**config.mk**
```make
export PLATFORM = asap7
export DESIGN_NAME = cnt_down_timer
export DESIGN_NICKNAME = d
export VERILOG_FILES = /design/src/rtl/cnt_down_timer.sv
export SDC_FILE = /design/constraint.sdc
export NUM_CORES = 1
export LEC_CHECK = 0
export BUFFER_PORTS_ARGS = -buffer_cell BUFx2_ASAP7_75t_R
export CORE_MARGIN = 1.5
export CORE_UTILIZATION = 40
export CORNER = TC
export CTS_BUF_LIST = BUFx8_ASAP7_75t_R
export DETAILED_ROUTE_END_ITERATION = 16
export REMOVE_ABC_BUFFERS = 1
export SYNTH_ARGS = -nofsm -noshare
export SYNTH_HDL_FRONTEND = slang
export SYNTH_SLANG_ARGS = --single-unit
```
**constraint.sdc**
```tcl
# times in ps, capacitances in fF
create_clock -name clk_i -period 360 [get_ports clk_i]
set_clock_uncertainty 5 [all_clocks]
set_input_delay 0 -clock clk_i [delete_from_list [all_inputs] [get_ports clk_i]]
set_output_delay 0 -clock clk_i [all_outputs]
set_load 0.5 [all_outputs]
```
**src/rtl/cnt_down_timer.sv**
```systemverilog
// cnt_down_timer: prescaled down-counting timer with one-shot/periodic modes and sticky irq
module cnt_down_timer #(
  parameter int W  = 16,
  parameter int PW = 8
) (
  input  logic          clk_i,
  input  logic          rst_i,
  input  logic          start_i,
  input  logic          stop_i,
  input  logic          mode_i,
  input  logic [W-1:0]  ld_val_i,
  input  logic [PW-1:0] psc_i,
  input  logic          irq_clr_i,
  output logic [W-1:0]  cnt_o,
  output logic          busy_o,
  output logic          tc_o,
  output logic          irq_o
);
  typedef enum logic {IDLE, RUN} state_t;
  state_t        state_q, state_d;
  logic [W-1:0]  cnt_q, cnt_d, rld_q, rld_d;
  logic [PW-1:0] psc_cnt_q, psc_cnt_d, psc_rld_q, psc_rld_d;
  logic          mode_q, mode_d, tc_q, tc_d, irq_q, irq_d;
  logic          tick;
  assign tick = (state_q == RUN) && (psc_cnt_q == '0);
  always_ff @(posedge clk_i) begin
    if (rst_i) begin
      state_q   <= IDLE;
      cnt_q     <= '0;
      rld_q     <= '0;
      psc_cnt_q <= '0;
      psc_rld_q <= '0;
      mode_q    <= 1'b0;
      tc_q      <= 1'b0;
      irq_q     <= 1'b0;
    end else begin
      state_q   <= state_d;
      cnt_q     <= cnt_d;
      rld_q     <= rld_d;
      psc_cnt_q <= psc_cnt_d;
      psc_rld_q <= psc_rld_d;
      mode_q    <= mode_d;
      tc_q      <= tc_d;
      irq_q     <= irq_d;
    end
  end
  // terminal count replaces the decrement, so cnt never wraps below zero
  always_comb begin
    state_d   = state_q;
    cnt_d     = cnt_q;
    rld_d     = rld_q;
    psc_cnt_d = psc_cnt_q;
    psc_rld_d = psc_rld_q;
    mode_d    = mode_q;
    tc_d      = 1'b0;
    irq_d     = irq_q & ~irq_clr_i;
    if (stop_i) begin
      state_d   = IDLE;
      psc_cnt_d = '0;
    end else if (start_i) begin
      state_d   = RUN;
      cnt_d     = ld_val_i;
      rld_d     = ld_val_i;
      psc_cnt_d = psc_i;
      psc_rld_d = psc_i;
      mode_d    = mode_i;
    end else if (tick) begin
      psc_cnt_d = psc_rld_q;
      if (cnt_q != '0) begin
        cnt_d = cnt_q - W'(1);
      end else begin
        tc_d    = 1'b1;
        irq_d   = 1'b1;
        cnt_d   = mode_q ? rld_q : '0;
        state_d = mode_q ? RUN : IDLE;
      end
    end else if (state_q == RUN) begin
      psc_cnt_d = psc_cnt_q - PW'(1);
    end
  end
  assign cnt_o  = cnt_q;
  assign busy_o = (state_q == RUN);
  assign tc_o   = tc_q;
  assign irq_o  = irq_q;
endmodule
```
==> flow_metrics.py <==
metrics = {
    "floorplanning": {
        "core_area_um2": 107,
        "fp.dieH_um": 13.5,
        "die_x_um": 13.5,
        "die_area_um2": 183,
        "pin_count": 49,
        "num_rows": 38,
        "initial_core_util_pct": 41.3,
    },
    "synthesis": {
        "synth_seq_cells": 52,
        "yosysUniqueCellTypes": 39,
        "yosysSeqAreaShare_pct": 34.2,
        "yosysTopAreaCellShare_pct": 34.2,
        "avgSynthCellArea_um2": 0.128,
        "yosysTopAreaCell": "DFFHQNx1",
        "synth_common_cells": "52 x DFFHQNx1, 43 x INVx1, 40 x OA211x2",
        "synth_most_common_cell": "DFFHQNx1",
        "synth_flop_cell": "DFFHQNx1",
        "ys_top_cells_by_area": "DFFHQNx1 34%, OA211x2 11%, NAND2x1 5.3%, INVx1 4.2%, OR3x1 3.9%",
        "synthArstFlopShare_pct": 0,
        "synth_area_um2": 44.4,
        "yosysWarnings": 1,
        "syn_inst": 346,
    },
    "pwr": {
        "pwr_density_cell_mw_per_mm2": 8560,
        "clockPowerShare_pct": 25.1,
        "leakagePower_nw": 44.0,
        "switching_share_pct": 29.8,
        "p_seq_share_pct": 43.4,
        "ir_drop_mv": 3.66,
        "comb_power_share_pct": 31.5,
        "switchingPower_mw": 0.136,
        "internal_power_mw": 0.320,
    },
    "critical_path": {
        "cp_max_fo": 15,
        "cp.required_ps": 395,
        "worstPathArrival_ps": 344,
        "critPathCaptureType": "flip-flop",
        "path_class": "flip-flop to flip-flop",
        "cp-start-kind": "flip-flop",
    },
    "clock_tree": {
        "postCtsSetupBuffers": 0,
        "cts_max_level": 2,
        "insertion_delay_ps": 50,
        "cts_tree": "built",
        "clk_path_buf_depth": 2,
        "path_clk_slew_ps": 19,
        "cts.sinks": 52,
        "root_buffer": "BUFx8",
        "cts_made_buffers": 5,
    },
    "place": {
        "dp_hpwl_um": 740,
        "dp.cells": 453,
        "port_buffers": 48,
        "placed_area_um2": 48.7,
        "gp_congestion": 0.586,
    },
    "global_routing": {
        "grt-ovfl-total": 0,
        "grt_pass1_vias": 3405,
        "grt_pass1_wl_um": 1680,
        "grt.total_usage_pct": 7.28,
        "grt_max_degree": 36,
    },
    "worst_hold_path": {
        "hold_path_class": "input port to flip-flop",
    },
    "sta": {
        "setup_viol": 0,
        "fmax_mhz": 3240,
        "worst_pin_slew_ps": 138,
        "slew_headroom_pct": 56.8,
        "fin_setup_tns_ps": 0,
        "rsz0062_at_grt": "no",
        "hold_viol": 0,
        "drv_slew": 0,
        "period_share_pct": 85.9,
        "min_period_ps": 309,
    },
    "finish": {
        "antenna_cells": 0,
        "final_core_util_pct": 49.5,
        "fin_area_um2": 53.2,
        "fillerInstances": 589,
        "final_nets": 460,
        "syn_to_final_growth_pct": 19.9,
        "drive_above_1_share_pct": 45.5,
        "stdcell_count": 507,
    },
    "route": {
        "route.m3.wl_um": 493,
        "wl_m2_um": 461,
        "wl_m4_um": 97,
        "wire_per_inst_um": 2.15,
        "dr.pass1.iters": 4,
        "dr.first_iter.drc_count": 83,
        "vias_per_cell": 7.24,
        "wl_um": 1090,
        "vias": 3673,
        "drc": 0,
        "antenna_left": 0,
    },
    "run_status": {
        "status": "finished clean",
    },
    "job": {
        "cap_violations": 0,
    },
}
-- worst max-delay path: stages (launching register included) --
cell,delay (ps)
DFFHQNx1,95
INVx8,20
NAND3x1,34
AO21x1,73
AOI21x1,25
AOI221x1,19
BUFx2,22
-- worst paths after layout --
kind / start / depth (start not counted) / slack, ps / endpoint
max: busy_o$_SDFFE_PP0P_ / 6 / 51 / cnt_o[14]$_SDFFE_PP0P_
min: ld_val_i[15] / 4 / 2 / cnt_o[15]$_SDFFE_PP0P_
max reg2reg: busy_o$_SDFFE_PP0P_ / 6 / 51 / cnt_o[14]$_SDFFE_PP0P_
min reg2reg: irq_o$_SDFF_PP0_ / 2 / 61 / irq_o$_SDFF_PP0_
-- cell families after synthesis --
logic type      count (synthesis)  share of synthesized area [%]
compound gates                107                           28.6
xor+xnor                       12                           4.37
buf+inv                        67                           8.87
flops                          52                           34.2
simple gates                  108                           24.0
-- final cells by class --
type | instances | area, um^2 | area share [%]
tap | 76 | 2.22 | 4.16
clock buffer | 6 | 1.05 | 1.97
timing repair buffer | 100 | 7.38 | 13.9
sequential | 52 | 15.2 | 28.5
clock inverter | 2 | 0.0875 | 0.164
inverter | 44 | 2.03 | 3.81
multi-input combinational | 227 | 25.3 | 47.5
-- state kept, by name, summed over array words and instances (netlist names) --
| name | count |
|---|---|
| cnt_o | 16 |
| rld_q | 16 |
| psc_cnt_q | 8 |
| psc_rld_q | 8 |
| busy_o | 1 |
| irq_o | 1 |
| mode_q | 1 |
| tc_o | 1 |
-- routing by layer --
metal / track usage (%) / share of wire (%) / vias up
M4: 2.06 / 8.9 / 36
M3: 13.6 / 45 / 202
M5: 2.43 / 3.3 / 0
M6: 0 / 0 / 0
M2: 17.5 / 42 / 2014
M1: - / - / 1421
M7: 0 / 0 / -
-- per-stage QoR --
| stage | setup WS [ps] | hold WS, ps | total power, mW |
|---|---|---|---|
| 2_1_floorplan | 83.5 | -6.89 | 0.309 |
| 3_3_place_gp | 60.3 | 25.2 | 0.338 |
| 3_5_place_dp | 59.6 | 25.2 | 0.338 |
| 4_1_cts | 56.5 | 1.52 | 0.458 |
| 5_1_grt | 41.4 | 1.01 | 0.470 |
| 6_report | 50.9 | 2.18 | 0.456 |
-- placed cells by master (no fill, tap or decap), types with 2 or more instances in the layout --
cell and instances:
AND2x2 6, AND2x4 2, AND3x1 15, AND4x1 10, AND4x2 4, AND5x1 3, AND5x2 2, AO21x1 16
AO221x1 7, AO32x1 5, AO32x2 2, AOI211x1 2, AOI21x1 9, AOI221x1 2, BUFx2 94, BUFx3 6
BUFx8 6, DFFHQNx1 52, INVx1 45, NAND2x1 27, NAND3x1 2, NOR2x1 7, OA211x2 40, OA21x2 12
OA22x2 3, OAI21x1 4, OR2x2 3, OR3x1 20, OR4x1 6, XNOR2x2 10
-- power groups by stage --
stage	Sequential, mW	Combinational (mW)	Clock [mW]
2_1_floorplan	0.203	0.106	0
3_3_place_gp	0.204	0.134	0
3_5_place_dp	0.204	0.134	0
4_1_cts	0.198	0.143	0.117
5_1_grt	0.198	0.150	0.122
6_report	0.198	0.143	0.115
-- timing repair --
action	4_1_cts	5_1_grt
hold endpoints to repair	49	0
resized for setup	0	0
hold buffers	46	0
Note: power is estimated with default switching activity, not from simulation.
